This design was run with modified .lib files in place of the original ASAP7 PDK's. Gate delays, capacitances and power were changed (see the excerpt below), so these are not the results of the original ASAP7. The PDK's .lef, .gds and wire RC files are unchanged.

[src/rtl/divisor8.sv]
// Sequential restoring divider for 8-bit unsigned operands, one trial subtraction per clock.
// Contains the ripple subtractor it is built around, followed by the control/register stage.

module subtrator8 (
  input  logic [7:0] a,
  input  logic [7:0] b,
  output logic [8:0] d
);

  logic [8:0] borrow;

  assign borrow[0] = 1'b0;

  for (genvar i = 0; i < 8; i++) begin : g_bit
    assign d[i]          = a[i] ^ b[i] ^ borrow[i];
    assign borrow[i + 1] = (~a[i] & b[i]) | (~(a[i] ^ b[i]) & borrow[i]);
  end

  assign d[8] = borrow[8];

endmodule

module divisor8 (
  input  logic       clk,
  input  logic       rst_n,
  input  logic       inicio,
  input  logic [7:0] dividendo,
  input  logic [7:0] divisor,
  output logic       ocupado,
  output logic       pronto,
  output logic [7:0] quociente,
  output logic [7:0] resto,
  output logic       erro_div0
);

  typedef enum logic [1:0] {
    OCIOSO    = 2'd0,
    DIVIDINDO = 2'd1,
    FIM       = 2'd2
  } state_t;

  state_t     state_q, state_d;
  logic [7:0] r_q, r_d;
  logic [7:0] q_q, q_d;
  logic [7:0] d_q, d_d;
  logic [2:0] cnt_q, cnt_d;
  logic [7:0] quoc_q, quoc_d;
  logic [7:0] resto_q, resto_d;
  logic       erro_q, erro_d;
  logic       pronto_q;
  logic       ocupado_q;

  logic [7:0] shiftS;
  logic [8:0] subD;

  assign shiftS = {r_q[6:0], q_q[7]};

  subtrator8 u_sub (
    .a (shiftS),
    .b (d_q),
    .d (subD)
  );

  always_comb begin
    state_d = state_q;
    r_d     = r_q;
    q_d     = q_q;
    d_d     = d_q;
    cnt_d   = cnt_q;
    quoc_d  = quoc_q;
    resto_d = resto_q;
    erro_d  = erro_q;

    case (state_q)
      OCIOSO: begin
        if (inicio) begin
          if (divisor != 8'd0) begin
            r_d     = 8'd0;
            q_d     = dividendo;
            d_d     = divisor;
            cnt_d   = 3'd7;
            state_d = DIVIDINDO;
          end else begin
            // Divide-by-zero skips iteration entirely and reports straight away.
            quoc_d  = 8'hFF;
            resto_d = dividendo;
            erro_d  = 1'b1;
            state_d = FIM;
          end
        end
      end

      DIVIDINDO: begin
        if (!subD[8]) begin
          r_d = subD[7:0];
          q_d = {q_q[6:0], 1'b1};
        end else begin
          r_d = shiftS;
          q_d = {q_q[6:0], 1'b0};
        end
        if (cnt_q == 3'd0) begin
          quoc_d  = q_d;
          resto_d = r_d;
          erro_d  = 1'b0;
          state_d = FIM;
        end else begin
          cnt_d = cnt_q - 3'd1;
        end
      end

      FIM: begin
        state_d = OCIOSO;
      end

      default: begin
        state_d = OCIOSO;
      end
    endcase
  end

  // Status flags are registered from the next state so they line up with it.
  always_ff @(posedge clk) begin
    if (!rst_n) begin
      state_q   <= OCIOSO;
      r_q       <= 8'd0;
      q_q       <= 8'd0;
      d_q       <= 8'd0;
      cnt_q     <= 3'd0;
      quoc_q    <= 8'd0;
      resto_q   <= 8'd0;
      erro_q    <= 1'b0;
      pronto_q  <= 1'b0;
      ocupado_q <= 1'b0;
    end else begin
      state_q   <= state_d;
      r_q       <= r_d;
      q_q       <= q_d;
      d_q       <= d_d;
      cnt_q     <= cnt_d;
      quoc_q    <= quoc_d;
      resto_q   <= resto_d;
      erro_q    <= erro_d;
      pronto_q  <= (state_d == FIM);
      ocupado_q <= (state_d != OCIOSO);
      if (state_q == DIVIDINDO) begin
        assert (r_q[7] == 1'b0);
      end
    end
  end

  assign ocupado   = ocupado_q;
  assign pronto    = pronto_q;
  assign quociente = quoc_q;
  assign resto     = resto_q;
  assign erro_div0 = erro_q;

endmodule

[config.mk]
export PLATFORM = asap7
export DESIGN_NAME = divisor8
export DESIGN_NICKNAME = d
export VERILOG_FILES = /design/src/rtl/divisor8.sv
export SDC_FILE = /design/constraint.sdc
export NUM_CORES = 1
export LEC_CHECK = 0
export BUFFER_PORTS_ARGS = -buffer_cell BUFx2_ASAP7_75t_R
export CAP_MARGIN = 0
export CORE_ASPECT_RATIO = 0.7
export CORE_MARGIN = 3
export CORE_UTILIZATION = 55
export CORNER = TC
export CTS_CLUSTER_SIZE = 30
export DETAILED_ROUTE_END_ITERATION = 7
export PLACE_DENSITY_LB_ADDON = 0.12
export SYNTH_ARGS = -nofsm -noshare
export SYNTH_HDL_FRONTEND = slang
export SYNTH_SLANG_ARGS = --single-unit
export TC_NLDM_LIB_FILES = /design/modified/asap7sc7p5t_AO_RVT_TT_nldm_211120.lib /design/modified/asap7sc7p5t_INVBUF_RVT_TT_nldm_220122.lib /design/modified/asap7sc7p5t_OA_RVT_TT_nldm_211120.lib /design/modified/asap7sc7p5t_SIMPLE_RVT_TT_nldm_211120.lib /design/modified/asap7sc7p5t_SEQ_RVT_TT_nldm_220123.lib
[constraint.sdc]
# times in ps, capacitances in fF
create_clock -name clk -period 880 [get_ports clk]
set_clock_uncertainty 5 [all_clocks]
set_input_delay 88 -clock clk [delete_from_list [all_inputs] [get_ports clk]]
set_output_delay 88 -clock clk [all_outputs]
set_load 3 [all_outputs]
[asap7_excerpts/config.mk]
# From asap7/config.mk (excerpt)
# The design's config.mk overrides what is set with ?=.
export DONT_USE_CELLS          = *x1p*_ASAP7* *xp*_ASAP7*
export DONT_USE_CELLS          += SDF* ICG*
export PLACE_DENSITY ?= 0.60
export MIN_ROUTING_LAYER       ?= M2
export MIN_CLK_ROUTING_LAYER   ?= M4
export MAX_ROUTING_LAYER       ?= M7
[asap7_excerpts/tech.lef]
# From asap7/lef/asap7_tech_1x_201209.lef (excerpt)
LAYER M2
  TYPE ROUTING ;
  DIRECTION HORIZONTAL ;
  WIDTH 0.018 ;
  PITCH 0.045 0.036 ;
END M2
LAYER M3
  TYPE ROUTING ;
  DIRECTION VERTICAL ;
  PITCH 0.036 ;
  WIDTH 0.018 ;
END M3
LAYER M4
  TYPE ROUTING ;
  DIRECTION HORIZONTAL ;
  PITCH 0.048 ;
  WIDTH 0.024 ;
END M4
LAYER M5
  TYPE ROUTING ;
  DIRECTION VERTICAL ;
  PITCH 0.048 ;
  WIDTH 0.024 ;
END M5
LAYER M6
  TYPE ROUTING ;
  DIRECTION HORIZONTAL ;
  PITCH 0.064 ;
  WIDTH 0.032 ;
END M6
LAYER M7
  TYPE ROUTING ;
  DIRECTION VERTICAL ;
  PITCH 0.064 ;
  WIDTH 0.032 ;
  TYPE ROUTING ;
  DIRECTION VERTICAL ;
END M7
# From asap7/lef/asap7sc7p5t_28_R_1x_220121a.lef (excerpt)
SITE asap7sc7p5t
  CLASS CORE ;
  SIZE 0.054 BY 0.270 ;
END asap7sc7p5t
[asap7_excerpts/setRC.tcl]
# From asap7/setRC.tcl (excerpt)
# Resistance in kohm and capacitance in fF, per um of wire. Final timing uses extracted values instead.
set_layer_rc -layer M2 -resistance 4.62311E-02 -capacitance 1.84542E-01
set_layer_rc -layer M3 -resistance 3.63251E-02 -capacitance 1.53955E-01
set_layer_rc -layer M4 -resistance 2.03083E-02 -capacitance 1.89434E-01
set_layer_rc -layer M5 -resistance 1.93005E-02 -capacitance 1.71593E-01
set_layer_rc -layer M6 -resistance 1.18619E-02 -capacitance 1.76146E-01
set_layer_rc -layer M7 -resistance 1.25311E-02 -capacitance 1.47030E-01
set_wire_rc -signal -resistance 3.23151E-02 -capacitance 1.73323E-01
set_wire_rc -clock -resistance 5.13971E-02 -capacitance 1.44549E-01
[asap7_excerpts/modified/cells.lib]
/* modified .lib (not the original values) */
/* Excerpt of the modified library that the flow read. Cells: for some kinds of gate, the type with
   the most instances after synthesis (run 1). Some cells of the worst setup path after synthesis
   (run 1) are included. Delay tables are given for some arcs of that path, cut to the rows and
   columns near its slews and loads. Where several tables fit an arc's edges, the slowest sets its
   delay; tables that set no delay on this path are left out. The other tables are samples, cut to
   their first index points. Units and nominal conditions, the same in each file, are given once.
   Everything else is left out. */
/* /design/modified/asap7sc7p5t_AO_RVT_TT_nldm_211120.lib (modified) */
library (asap7sc7p5t_AO_RVT_TT_nldm_211120) {
  delay_model : table_lookup;
  capacitive_load_unit (1,ff);
  leakage_power_unit : "1pW";
  time_unit : "1ps";
  voltage_unit : "1V";
  nom_voltage : 0.7;
  lu_table_template (delay_template_7x7_x1) {
    variable_1 : input_net_transition;
    variable_2 : total_output_net_capacitance;
  }
  cell (AO21x1_ASAP7_75t_R) {
    area : 0.08748;
    leakage_power () {
      value : 120.12;
    }
    pin (Y) {
      direction : output;
      function : "(A1 * A2) + (B)";
      max_capacitance : 46.08;
    }
    pin (A1) {
      direction : input;
      capacitance : 0.594947;
    }
    pin (A2) {
      direction : input;
      capacitance : 0.609921;
    }
    pin (B) {
      direction : input;
      capacitance : 0.610689;
    }
  }
  cell (AO221x1_ASAP7_75t_R) {
    area : 0.1458;
    pin (Y) {
      direction : output;
      function : "(A1 * A2) + (B1 * B2) + (C)";
      max_capacitance : 46.08;
      timing () {
        related_pin : "C";
        timing_sense : positive_unate;
        timing_type : combinational;
        when : "(A1 * !A2 * B1 * !B2)";
        cell_fall (delay_template_7x7_x1) {
          index_1 ("5, 10");
          index_2 ("0.72, 1.44, 2.88");
          values ( \
            "16.7213, 18.7637, 22.1485", \
            "17.4274, 19.4787, 22.8726" \
          );
        }
      }
    }
    pin (A1) {
      direction : input;
      capacitance : 0.504944;
    }
    pin (A2) {
      direction : input;
      capacitance : 0.468238;
    }
    pin (B1) {
      direction : input;
      capacitance : 0.554085;
    }
    pin (B2) {
      direction : input;
      capacitance : 0.518901;
    }
    pin (C) {
      direction : input;
      capacitance : 0.515374;
    }
  }
}
/* /design/modified/asap7sc7p5t_INVBUF_RVT_TT_nldm_220122.lib (modified) */
library (asap7sc7p5t_INVBUF_RVT_TT_nldm_211120) {
  lu_table_template (delay_template_7x7_x1) {
    variable_1 : input_net_transition;
    variable_2 : total_output_net_capacitance;
  }
  power_lut_template (power_template_7x7_x1) {
    variable_1 : input_transition_time;
    variable_2 : total_output_net_capacitance;
  }
  cell (BUFx2_ASAP7_75t_R) {
    area : 0.0729;
    leakage_power () {
      value : 144.612;
    }
    pin (Y) {
      direction : output;
      function : "A";
      max_capacitance : 92.16;
      timing () {
        related_pin : "A";
        timing_sense : positive_unate;
        timing_type : combinational;
        cell_fall (delay_template_7x7_x1) {
          index_1 ("10, 20, 40");
          index_2 ("5.76, 11.52, 23.04");
          values ( \
            "24.4998, 32.8234, 49.0512", \
            "27.5333, 35.9447, 52.1645", \
            "33.2869, 41.6441, 57.7917" \
          );
        }
      }
    }
    pin (A) {
      direction : input;
      capacitance : 0.550307;
    }
  }
  cell (INVx1_ASAP7_75t_R) {
    area : 0.04374;
    leakage_power () {
      value : 42.4618;
    }
    pin (Y) {
      direction : output;
      function : "!A";
      max_capacitance : 46.08;
      timing () {
        related_pin : "A";
        timing_sense : negative_unate;
        timing_type : combinational;
        cell_rise (delay_template_7x7_x1) {
          index_1 ("5, 10, 20");
          index_2 ("0.72, 1.44, 2.88");
          values ( \
            "6.49272, 9.25077, 14.641", \
            "8.1774, 10.9189, 16.2741", \
            "10.8976, 14.3525, 19.8947" \
          );
        }
      }
      internal_power () {
        related_pin : "A";
        rise_power (power_template_7x7_x1) {
          index_1 ("5, 10");
          index_2 ("0.72, 1.44, 2.88");
          values ( \
            "0.190874, 0.195868, 0.199242", \
            "0.182492, 0.187204, 0.188646" \
          );
        }
      }
    }
    pin (A) {
      direction : input;
      capacitance : 0.51454;
    }
  }
}
/* /design/modified/asap7sc7p5t_OA_RVT_TT_nldm_211120.lib (modified) */
library (asap7sc7p5t_OA_RVT_TT_nldm_211120) {
  lu_table_template (delay_template_7x7_x1) {
    variable_1 : input_net_transition;
    variable_2 : total_output_net_capacitance;
  }
  power_lut_template (power_template_7x7_x1) {
    variable_1 : input_transition_time;
    variable_2 : total_output_net_capacitance;
  }
  cell (OA211x2_ASAP7_75t_R) {
    area : 0.11664;
    leakage_power () {
      value : 167.953;
    }
    pin (Y) {
      direction : output;
      function : "(A1 * B * C) + (A2 * B * C)";
      max_capacitance : 92.16;
      timing () {
        related_pin : "B";
        timing_sense : positive_unate;
        timing_type : combinational;
        when : "(A1 * A2 * C)";
        cell_fall (delay_template_7x7_x1) {
          index_1 ("5, 10");
          index_2 ("1.44, 2.88, 5.76");
          values ( \
            "23.1594, 25.8054, 30.048", \
            "24.3114, 26.9795, 31.1971" \
          );
        }
      }
      internal_power () {
        related_pin : "C";
        when : "(!A1 * A2 * B)";
        rise_power (power_template_7x7_x1) {
          index_1 ("5, 10");
          index_2 ("1.44, 2.88");
          values ( \
            "0.235362, 0.243093", \
            "0.232897, 0.240802" \
          );
        }
      }
    }
    pin (A1) {
      direction : input;
      capacitance : 0.47833;
    }
    pin (A2) {
      direction : input;
      capacitance : 0.50657;
    }
    pin (B) {
      direction : input;
      capacitance : 0.385936;
    }
    pin (C) {
      direction : input;
      capacitance : 0.396365;
    }
  }
}
/* /design/modified/asap7sc7p5t_SIMPLE_RVT_TT_nldm_211120.lib (modified) */
library (asap7sc7p5t_SIMPLE_RVT_TT_nldm_211120) {
  lu_table_template (delay_template_7x7_x1) {
    variable_1 : input_net_transition;
    variable_2 : total_output_net_capacitance;
  }
  cell (AND2x2_ASAP7_75t_R) {
    area : 0.08748;
    leakage_power () {
      value : 113.837;
    }
    pin (Y) {
      direction : output;
      function : "(A * B)";
      max_capacitance : 92.16;
    }
    pin (A) {
      direction : input;
      capacitance : 0.483326;
    }
    pin (B) {
      direction : input;
      capacitance : 0.526322;
    }
  }
  cell (AND4x1_ASAP7_75t_R) {
    area : 0.10206;
    pin (Y) {
      direction : output;
      function : "(A * B * C * D)";
      max_capacitance : 46.08;
      timing () {
        related_pin : "C";
        timing_sense : positive_unate;
        timing_type : combinational;
        cell_fall (delay_template_7x7_x1) {
          index_1 ("5, 10, 20");
          index_2 ("0.72, 1.44");
          values ( \
            "8.36401, 9.82282", \
            "9.34195, 10.8164", \
            "11.2307, 12.6928" \
          );
        }
      }
    }
    pin (A) {
      direction : input;
      capacitance : 0.59462;
    }
    pin (B) {
      direction : input;
      capacitance : 0.552521;
    }
    pin (C) {
      direction : input;
      capacitance : 0.549304;
    }
    pin (D) {
      direction : input;
      capacitance : 0.567779;
    }
  }
  cell (FAx1_ASAP7_75t_R) {
    area : 0.20412;
    leakage_power () {
      value : 123.07;
    }
    pin (CON) {
      direction : output;
      function : "(!A * !B) + (!A * !CI) + (!B * !CI)";
      max_capacitance : 46.08;
      timing () {
        related_pin : "CI";
        timing_sense : negative_unate;
        timing_type : combinational;
        when : "(!A * B)";
        cell_rise (delay_template_7x7_x1) {
          index_1 ("5, 10, 20");
          index_2 ("0.72, 1.44, 2.88");
          values ( \
            "18.1586, 23.8716, 35.0643", \
            "19.6709, 25.36, 36.5619", \
            "22.6285, 28.4031, 39.5897" \
          );
        }
      }
    }
    pin (SN) {
      direction : output;
      function : "(A * B * !CI) + (A * !B * CI) + (!A * B * CI) + (!A * !B * !CI)";
      max_capacitance : 46.08;
    }
    pin (A) {
      direction : input;
      capacitance : 1.80869;
    }
    pin (B) {
      direction : input;
      capacitance : 1.97674;
    }
    pin (CI) {
      direction : input;
      capacitance : 1.47952;
    }
  }
  cell (NAND2x1_ASAP7_75t_R) {
    area : 0.08748;
    leakage_power () {
      value : 84.849;
    }
    pin (Y) {
      direction : output;
      function : "(!A) + (!B)";
      max_capacitance : 46.08;
      timing () {
        related_pin : "A";
        timing_sense : negative_unate;
        timing_type : combinational;
        cell_rise (delay_template_7x7_x1) {
          index_1 ("5, 10");
          index_2 ("0.72, 1.44, 2.88");
          values ( \
            "8.61299, 11.0733, 15.8719", \
            "10.0368, 12.5778, 17.3604" \
          );
        }
      }
    }
    pin (A) {
      direction : input;
      capacitance : 1.0892;
    }
    pin (B) {
      direction : input;
      capacitance : 1.08936;
    }
  }
  cell (NOR2x1_ASAP7_75t_R) {
    area : 0.08748;
    leakage_power () {
      value : 83.7041;
    }
    pin (Y) {
      direction : output;
      function : "(!A * !B)";
      max_capacitance : 46.08;
      timing () {
        related_pin : "B";
        timing_sense : negative_unate;
        timing_type : combinational;
        cell_fall (delay_template_7x7_x1) {
          index_1 ("10, 20");
          index_2 ("0.72, 1.44, 2.88");
          values ( \
            "5.98019, 7.61752, 10.8536", \
            "7.71019, 9.79051, 13.1122" \
          );
        }
      }
    }
    pin (A) {
      direction : input;
      capacitance : 1.13154;
    }
    pin (B) {
      direction : input;
      capacitance : 1.14941;
    }
  }
  cell (OR3x1_ASAP7_75t_R) {
    area : 0.08748;
    leakage_power () {
      value : 69.1505;
    }
    pin (Y) {
      direction : output;
      function : "(A) + (B) + (C)";
      max_capacitance : 46.08;
      timing () {
        related_pin : "C";
        timing_sense : positive_unate;
        timing_type : combinational;
        cell_fall (delay_template_7x7_x1) {
          index_1 ("20, 40");
          index_2 ("0.72, 1.44, 2.88");
          values ( \
            "24.6184, 27.4559, 32.1371", \
            "27.5318, 30.3973, 35.1109" \
          );
        }
      }
    }
    pin (A) {
      direction : input;
      capacitance : 0.579679;
    }
    pin (B) {
      direction : input;
      capacitance : 0.542001;
    }
    pin (C) {
      direction : input;
      capacitance : 0.542281;
    }
  }
}
/* /design/modified/asap7sc7p5t_SEQ_RVT_TT_nldm_220123.lib (modified) */
library (asap7sc7p5t_SEQ_RVT_TT_nldm_220123) {
  lu_table_template (delay_template_7x7) {
    variable_1 : input_net_transition;
    variable_2 : total_output_net_capacitance;
  }
  power_lut_template (passive_power_template_7x1) {
    variable_1 : input_transition_time;
  }
  cell (DFFHQNx1_ASAP7_75t_R) {
    area : 0.2916;
    leakage_power () {
      value : 117.166;
    }
    pin (QN) {
      direction : output;
      function : "IQN";
      max_capacitance : 46.08;
      timing () {
        related_pin : "CLK";
        timing_sense : non_unate;
        timing_type : rising_edge;
        cell_fall (delay_template_7x7) {
          index_1 ("5, 10");
          index_2 ("0.72, 1.44, 2.88, 5.76");
          values ( \
            "27.6919, 30.8838, 35.9564, 43.5364", \
            "28.7525, 31.9436, 37.0167, 44.597" \
          );
        }
      }
    }
    pin (CLK) {
      direction : input;
      capacitance : 0.469989;
      internal_power () {
        when : "(!D * !QN)";
        fall_power (passive_power_template_7x1) {
          index_1 ("5, 10, 20");
          values ( \
            "0.791895, 0.787159, 0.779018" \
          );
        }
      }
    }
    pin (D) {
      direction : input;
      capacitance : 0.553234;
    }
    ff (IQN,IQNN) {
      clocked_on : "CLK";
      next_state : "!D";
    }
  }
}
Results with the modified .lib:
Use of the excerpt's cells after synthesis (run 1)
Instances and area
  INVx1: number 50, total area 2.187 sq um
  DFFHQNx1: number 46, total area 13.414 sq um
  OA211x2: number 24, total area 2.799 sq um
  BUFx2: number 16, total area 1.166 sq um
  AO21x1: number 15, total area 1.312 sq um
  AND2x2: number 13, total area 1.137 sq um
  NAND2x1: number 10, total area 0.875 sq um
  OR3x1: number 10, total area 0.875 sq um
  AND4x1: number 8, total area 0.816 sq um
  FAx1: number 7, total area 1.429 sq um
  NOR2x1: number 5, total area 0.437 sq um
  AO221x1: number 3, total area 0.437 sq um
  other types (16): number 63, total area 7.961 sq um
  total: number 270, total area 34.846 sq um

Slew, load and delay along the worst setup path after synthesis (run 1)
Ideal clock, no wire load.
Start of the path
  path type: register -> register
  clock arrival at the launching flip-flop: 0.0 ps
Arcs
  DFFHQNx1: timing arc CLK to QN, edges rise to fall, input transition 0.0 ps, fanout 3, load 2.28 fF, cell delay 32.8 ps, arrival at the output 32.8 ps
  INVx1: timing arc A to Y, edges fall to rise, input transition 18.8 ps, fanout 2, load 1.73 fF, cell delay 15.0 ps, arrival at the output 47.8 ps
  NOR2x1: timing arc B to Y, edges rise to fall, input transition 18.6 ps, fanout 1, load 1.48 fF, cell delay 9.6 ps, arrival at the output 57.4 ps
  FAx1: timing arc CI to CON, edges fall to rise, input transition 12.8 ps, fanout 1, load 0.51 fF, cell delay 18.9 ps, arrival at the output 76.3 ps
  INVx1: timing arc A to Y, edges rise to fall, input transition 32.2 ps, fanout 1, load 1.48 fF, cell delay 15.3 ps, arrival at the output 91.6 ps
  FAx1: timing arc CI to CON, edges fall to rise, input transition 16.7 ps, fanout 1, load 0.51 fF, cell delay 20.0 ps, arrival at the output 111.6 ps
  INVx1: timing arc A to Y, edges rise to fall, input transition 31.6 ps, fanout 1, load 1.48 fF, cell delay 15.2 ps, arrival at the output 126.7 ps
  FAx1: timing arc CI to CON, edges fall to rise, input transition 16.5 ps, fanout 1, load 0.51 fF, cell delay 20.0 ps, arrival at the output 146.7 ps
  INVx1: timing arc A to Y, edges rise to fall, input transition 31.6 ps, fanout 1, load 1.48 fF, cell delay 15.1 ps, arrival at the output 161.8 ps
  FAx1: timing arc CI to CON, edges fall to rise, input transition 16.5 ps, fanout 1, load 0.51 fF, cell delay 20.0 ps, arrival at the output 181.8 ps
  INVx1: timing arc A to Y, edges rise to fall, input transition 31.6 ps, fanout 1, load 1.48 fF, cell delay 15.1 ps, arrival at the output 196.9 ps
  FAx1: timing arc CI to CON, edges fall to rise, input transition 16.5 ps, fanout 1, load 0.51 fF, cell delay 20.0 ps, arrival at the output 216.9 ps
  INVx1: timing arc A to Y, edges rise to fall, input transition 31.6 ps, fanout 1, load 1.48 fF, cell delay 15.1 ps, arrival at the output 232.0 ps
  FAx1: timing arc CI to CON, edges fall to rise, input transition 16.5 ps, fanout 1, load 1.48 fF, cell delay 27.6 ps, arrival at the output 259.7 ps
  FAx1: timing arc CI to CON, edges rise to fall, input transition 45.4 ps, fanout 3, load 1.56 fF, cell delay 31.0 ps, arrival at the output 290.7 ps
  BUFx2: timing arc A to Y, edges fall to fall, input transition 38.0 ps, fanout 10, load 6.90 fF, cell delay 34.4 ps, arrival at the output 325.0 ps
  OR3x1: timing arc C to Y, edges fall to fall, input transition 23.9 ps, fanout 1, load 0.54 fF, cell delay 24.5 ps, arrival at the output 349.5 ps
  AND4x1: timing arc C to Y, edges fall to fall, input transition 8.6 ps, fanout 2, load 0.95 fF, cell delay 9.5 ps, arrival at the output 359.1 ps
  AO221x1: timing arc C to Y, edges fall to fall, input transition 5.4 ps, fanout 1, load 0.38 fF, cell delay 15.8 ps, arrival at the output 374.9 ps
  OA211x2: timing arc B to Y, edges fall to fall, input transition 5.7 ps, fanout 1, load 0.55 fF, cell delay 21.7 ps, arrival at the output 396.6 ps
End of the path
  arrival time: 396.6 ps
  required time: 871.6 ps
  path slack: 475.0 ps

Results with the modified .lib:
==> summary.md, run 1 <==
| Metric | Value |
|---|---|
| GRT Resource Usage Total | `0.0440` |
| Vias | `2434` |
| Cell row count | `23` |
| Final Setup Violations | `0` |
| Critical path class | `reg2reg` |
| First-pass GRT wire length | `approximately 1.1 mm` |
| Critical Path Source Type | `flop` |
| H-tree levels | `2` |
| Commonest non-fill, non-tap cell in the layout | `INVx1` |
| Sequence of cells on the critical path | `INVx1, NOR2x1, FAx1, INVx1, FAx1, INVx1, FAx1, INVx1, FAx1, INVx1, FAx1, INVx1, FAx1, FAx1, INVx1, AND2x2, OA31x2, AO31x2` |
| Antenna Cells | `0` |
| CP Capture Type | `flop` |
| Initial DRC count | `59` |
| Fin area | `37.8 sq um` |
| Max clock buf depth | `2` |
| Initial cell density of the core | `0.594` |
| Worst slack, placed | `~410 ps` |
| Setup WS post-layout | `407 ps` |
| Slew HR | `0.433` |
| Final hold vios | `0` |
| Die X-Extent | `roughly 16 microns` |
| Register area share after synthesis | `0.385` |
| Drt drc | `0` |
| Biggest fanout along the worst timing path | `12` |
| Fillers | `320` |
| Period minus WS final | `473 ps` |
| Post-synth net total | `around 300` |
| WP buf/inv | `7` |
| Maximum number of pins on one net before global-route repair | `54` |
| Post-DR vias/cell | `around 7.1` |
| Drt wl/cell | `between 2 and 2.5 microns` |
| Post-Syn Area per Cell | `0.129 sq um` |
| NumNets Final | `321` |
| Netlist cell types | `28` |
| Post-CTS Resized | `0` |
| WP data required | `about 900 ps` |
| Leakage power | `24.7 nW` |
| Synth warn | `1` |
| M3 Wirelength | `315 microns` |
| Share of layout cells above drive strength 1 | `0.405` |
| Post-synthesis compound-gate area fraction | `0.289` |
| Setup TNS Final | `0 ps` |
| Worst-Margin Slew | `about 180 ps` |
| Adder-cell share of the synthesized area | `0.0410` |
| Max-slew violations | `0` |
| Cells after synthesis | `between 200 and 300` |
| XOR/XNOR share of the synthesized area | `0` |
| Detail Route Antenna Nets | `0` |
| Grt total ovfl | `0` |
| Hold-fix buffers, CTS | `0` |
| Clock sinks | `46` |
| Vias in the first global route | `roughly 2200` |
| DPL Wire Length | `around 530 microns` |
| Wl on M2 | `291 microns` |
| Largest family of logic cells by synthesized area | `compound AO/OA/AOI/OAI gates` |
| WHS | `approximately 37 ps` |
| Fmax | `2110 MHz` |
| CP max stage cell | `FAx1` |
| # IOs | `38` |
| IO buf count | `37` |
| First-pass detailed-route iteration total | `4` |
| DP Area | `~37 sq um` |
| Worst VDD drop | `around 2 mV` |
| Max-cap violations | `0` |
| Post-synthesis simple-gate area fraction | `0.174` |
| Status | `finished, final reports clean` |
| Die extent in y | `approximately 13 microns` |
| Hold Path Class | `reg2reg` |
| CP arrival | `slightly above 500 ps` |
| Worst-path clk slew | `roughly 36 ps` |
| RSZ-0062 raised after global routing | `no` |
| Setup bufs post-CTS | `0` |
| Pwr dens | `just under 5000 nW/um^2` |
| Crit share post-route | `0.537` |
| Most frequent cells in the layout | `INVx1, DFFHQNx1, BUFx2, OA211x2, OA21x2` |
| CTS root buf | `BUFx2` |
| Final GP Congestion | `between 0.5 and 0.6` |
| CORE AREA | `58.7 sq um` |
| WL final | `~730 microns` |
| Cell area after synthesis | `approximately 35 sq um` |
| Later-pin clock latency in the skew report | `between 40 and 50 ps` |
| Yosys reg bits | `46` |
| Layout area overhead | `8.37%` |
| CTS buffer count | `5` |
| DR WL M4 | `approximately 80 microns` |
| Die Area | `196 sq um` |
| CP peak stage delay | `about 76 ps` |
| Cell family with most CP delay | `adder cells` |
| CTS tree | `done` |
synth_stat cells:
cell type,count,area [sq um]
INVx1,50,2.19
OR5x1,1,0.117
OA31x2,5,1.09
OR3x1,10,0.875
AO31x2,5,1.17
FAx1,7,1.43
BUFx2,16,1.17
AO21x1,15,1.31
AO33x2,1,0.146
BUFx3,1,0.0875
AO32x1,5,0.583
OR2x2,6,0.525
AND4x1,8,0.816
AND2x2,13,1.14
AO221x1,3,0.437
NAND2x1,10,0.875
NAND2x2,1,0.146
OA211x2,24,2.80
AO22x1,2,0.262
AND3x1,9,0.787
NAND3x1,1,0.160
OA21x2,20,2.04
BUFx12f,1,0.262
OAI21x1,2,0.233
BUFx6f,1,0.146
DFFHQNx1,46,13.4
OR4x1,2,0.204
NOR2x1,5,0.437
cell type report:
cell class / instances / area, sq um / share of cell area
multi-input cells: 155 / 17.6 / 0.466
flip-flops and latches: 46 / 13.4 / 0.355
repair buffers: 37 / 2.70 / 0.0714
inverters: 50 / 2.19 / 0.0579
well taps: 46 / 1.34 / 0.0355
clock buffers: 5 / 0.365 / 0.00965
clock inverters: 3 / 0.175 / 0.00463
cell families after synthesis:
logic type	Yosys count
AOI/OAI and AO/OA	82
adders and majority gates	7
buffers and inverters	69
DFF	46
and+or+nand+nor	66
stage by stage:
stage	std cells	util	total power, W
after global routing	342	0.643	0.000190
final	342	0.643	0.000185
after floorplan	270	-	0.000155
after detailed placement	334	0.634	0.000162
after global placement	334	0.634	0.000162
after CTS	342	0.643	0.000185
layer usage:
metal	up-vias	global-route usage	share of wire
M1	957	-	-
M2	1294	0.103	0.40
M3	144	0.0746	0.43
M4	37	0.0201	0.11
M5	2	0.0178	0.055
M6	0	0	0
M7	-	0	0
state kept, by name, summed over array words and instances (netlist names):
signal and count:
r_q 7, cnt_q 3, state_q 2, d_q 8, resto 8, q_q 8
quociente 8, erro_div0 1, ocupado 1
worst min-delay path, cell delays in order, from the launching register on:
cell	delay (ps)
DFFHQNx1	32
INVx1	8
AND4x1	8
AO31x2	7
path summary, 6_finish.rpt:
kind,startpoint,end,slack [ps],cells past startpoint
worst max-delay path,q_q[7]$_SDFFE_PN0P_,resto[5]$_SDFFE_PN0P_,407,18
worst min register to register,resto[5]$_SDFFE_PN0P_,resto[5]$_SDFFE_PN0P_,37,3
worst min-delay path,resto[5]$_SDFFE_PN0P_,resto[5]$_SDFFE_PN0P_,37,3
worst max register to register,q_q[7]$_SDFFE_PN0P_,resto[5]$_SDFFE_PN0P_,407,18
power breakdown:
group,internal (W),switching [W]
combinational,0.0000287,0.0000273
clock,0.00000689,0.0000199
sequential,0.0000982,0.00000403
(Power assumes the default switching activity.)
==> run 2: changes to the inputs <==
==> constraint.sdc (replaced) <==
# times in ps, capacitances in fF
create_clock -name clk -period 449 [get_ports clk]
set_clock_uncertainty 5 [all_clocks]
set_input_delay 44.9 -clock clk [delete_from_list [all_inputs] [get_ports clk]]
set_output_delay 44.9 -clock clk [all_outputs]
set_load 3 [all_outputs]
Results with the modified .lib:
==> run 2 against run 1 <==
Compared with the run above: critical path depth rose by 1; register-to-register slack got worse by 370 ps; sequential cell count unchanged; combinational power rose by 98%; sequential share of layout area down 0.14 points; critical path type unchanged; worst hold slack got worse by 24 ps; non-clock buffer count is 1 higher; design area up 0.39%; total power up 99%; clock power grew 110%.
==> summary.md, run 2 (same netlist as run 1, synthesis figures left out) <==
| Metric | Value |
|---|---|
| Slew HR | `0.514` |
| # IOs | `38` |
| GRT Resource Usage Total | `0.0447` |
| Critical Path Source | `q_q[7]$_SDFFE_PN0P_` |
| Max clock buf depth | `2` |
| Fin area | `roughly 38 sq um` |
| First-pass detailed-route iteration total | `3` |
| Hold Path Class | `in2reg` |
| Critical path class | `reg2reg` |
| Initial cell density of the core | `0.594` |
| CORE AREA | `roughly 60 sq um` |
| Die Area | `196 sq um` |
| Fmax | `roughly 2400 MHz` |
| Status | `finished, final reports clean` |
| IO buf count | `37` |
| Antenna Cells | `0` |
| H-tree levels | `2` |
| Critical Path Source Type | `flop` |
| Hold-fix buffers, CTS | `0` |
| Drt drc | `0` |
| CTS buffer count | `5` |
| Post-CTS Resized | `0` |
| Final GP Congestion | `roughly 0.54` |
| Layout area overhead | `8.79%` |
| CP arrival | `450 ps` |
| Most frequent cells in the layout | `INVx1, DFFHQNx1, BUFx2, OA211x2, OA21x2` |
| R2R setup slack | `approximately 34 ps` |
| Biggest fanout along the worst timing path | `12` |
| Min-delay src | `divisor[5]` |
| DP Area | `roughly 37 sq um` |
| CTS tree | `done` |
| Post-DR vias/cell | `7.18` |
| Pwr dens | `9700 nW/um^2` |
| CP Capture Type | `flop` |
| Worst VDD drop | `around 4 mV` |
| Share of layout cells above drive strength 1 | `0.407` |
| Setup WS post-layout | `34.1 ps` |
| Worst-Margin Slew | `around 160 ps` |
| Initial DRC count | `about 100` |
| Worst slack, placed | `between 30 and 40 ps` |
| Max-slew violations | `0` |
| Die X-Extent | `15.5 microns` |
| Drt wl/cell | `around 2.2 microns` |
| Setup bufs post-CTS | `0` |
| Cell row count | `23` |
| Maximum number of pins on one net before global-route repair | `54` |
| Commonest non-fill, non-tap cell in the layout | `INVx1` |
| First-pass GRT wire length | `between 1 and 1.5 mm` |
| Crit share post-route | `0.924` |
| Leakage power | `~25 nW` |
| WL final | `~750 microns` |
| Final Setup Violations | `0` |
| Worst-path clk slew | `between 30 and 40 ps` |
| NumNets Final | `322` |
| Later-pin clock latency in the skew report | `~49 ps` |
| Final hold vios | `0` |
| WP data required | `around 480 ps` |
| Max-cap violations | `0` |
| Setup TNS Final | `0 ps` |
| Vias | `between 2000 and 2500` |
| Detail Route Antenna Nets | `0` |
| Grt total ovfl | `0` |
| Clock sinks | `46` |
| Die extent in y | `12.7 microns` |
| Vias in the first global route | `~2200` |
| Period minus WS final | `roughly 410 ps` |
| Worst r2r src | `q_q[7]$_SDFFE_PN0P_` |
| CTS root buf | `BUFx2` |
| DPL Wire Length | `550 microns` |
| RSZ-0062 raised after global routing | `no` |
## run 2: final timing paths
kind	depth (start not counted)	to
worst max-delay path	19	resto[4]$_SDFFE_PN0P_
worst min-delay path	2	d_q[5]$_SDFFE_PN0P_
worst max register to register	19	resto[4]$_SDFFE_PN0P_
worst min register to register	3	resto[3]$_SDFFE_PN0P_
## run 2: area by class of cell
type | instances | area (sq um)
Clock buffer | 5 | 0.365
Fill cell | 334 | 20.8
Sequential cell | 46 | 13.4
Inverter | 50 | 2.19
Multi-Input combinational cell | 155 | 17.6
Tap cell | 46 | 1.34
Clock inverter | 3 | 0.233
Timing Repair Buffer | 38 | 2.78
## run 2: per-layer routing
layer  vias to the layer above  global-route usage  wire length (microns)
M4                          34              0.0165                     66
M7                           -                   0                      0
M5                           2              0.0206                     51
M6                           0                   0                      0
M3                         145              0.0757                    318
M2                        1323               0.106                    308
M1                         958                   -                      -
## run 2: worst max-delay path: stages, from the launching register on
cell and delay (ps):
DFFHQNx1 41, INVx1 16, NOR2x1 10, FAx1 19, INVx1 16, FAx1 20
INVx1 15, FAx1 20, INVx1 15, FAx1 21, INVx1 15, FAx1 20
INVx1 15, FAx1 29, FAx1 25, BUFx3 30, INVx1 27, AND2x2 15
OA31x2 17, AO31x2 12
## run 2: metrics by stage
| stage | std cells | hold WS, ps | util | power (W) |
|---|---|---|---|---|
| finish | 343 | 12.8 | 0.646 | 0.000368 |
| floorplan | 270 | 38.5 | - | 0.000305 |
| global placement | 335 | 37.5 | 0.636 | 0.000318 |
| CTS | 343 | 12.6 | 0.646 | 0.000368 |
| global route | 343 | 10.6 | 0.646 | 0.000377 |
| detailed placement | 335 | 37.2 | 0.636 | 0.000319 |
## run 2: report_power, final
part	internal, W	total, W	switching, W
registers	0.000192	0.000200	0.00000802
clock network	0.0000154	0.0000563	0.0000409
logic	0.0000569	0.000111	0.0000540
total	0.000265	0.000368	0.000103
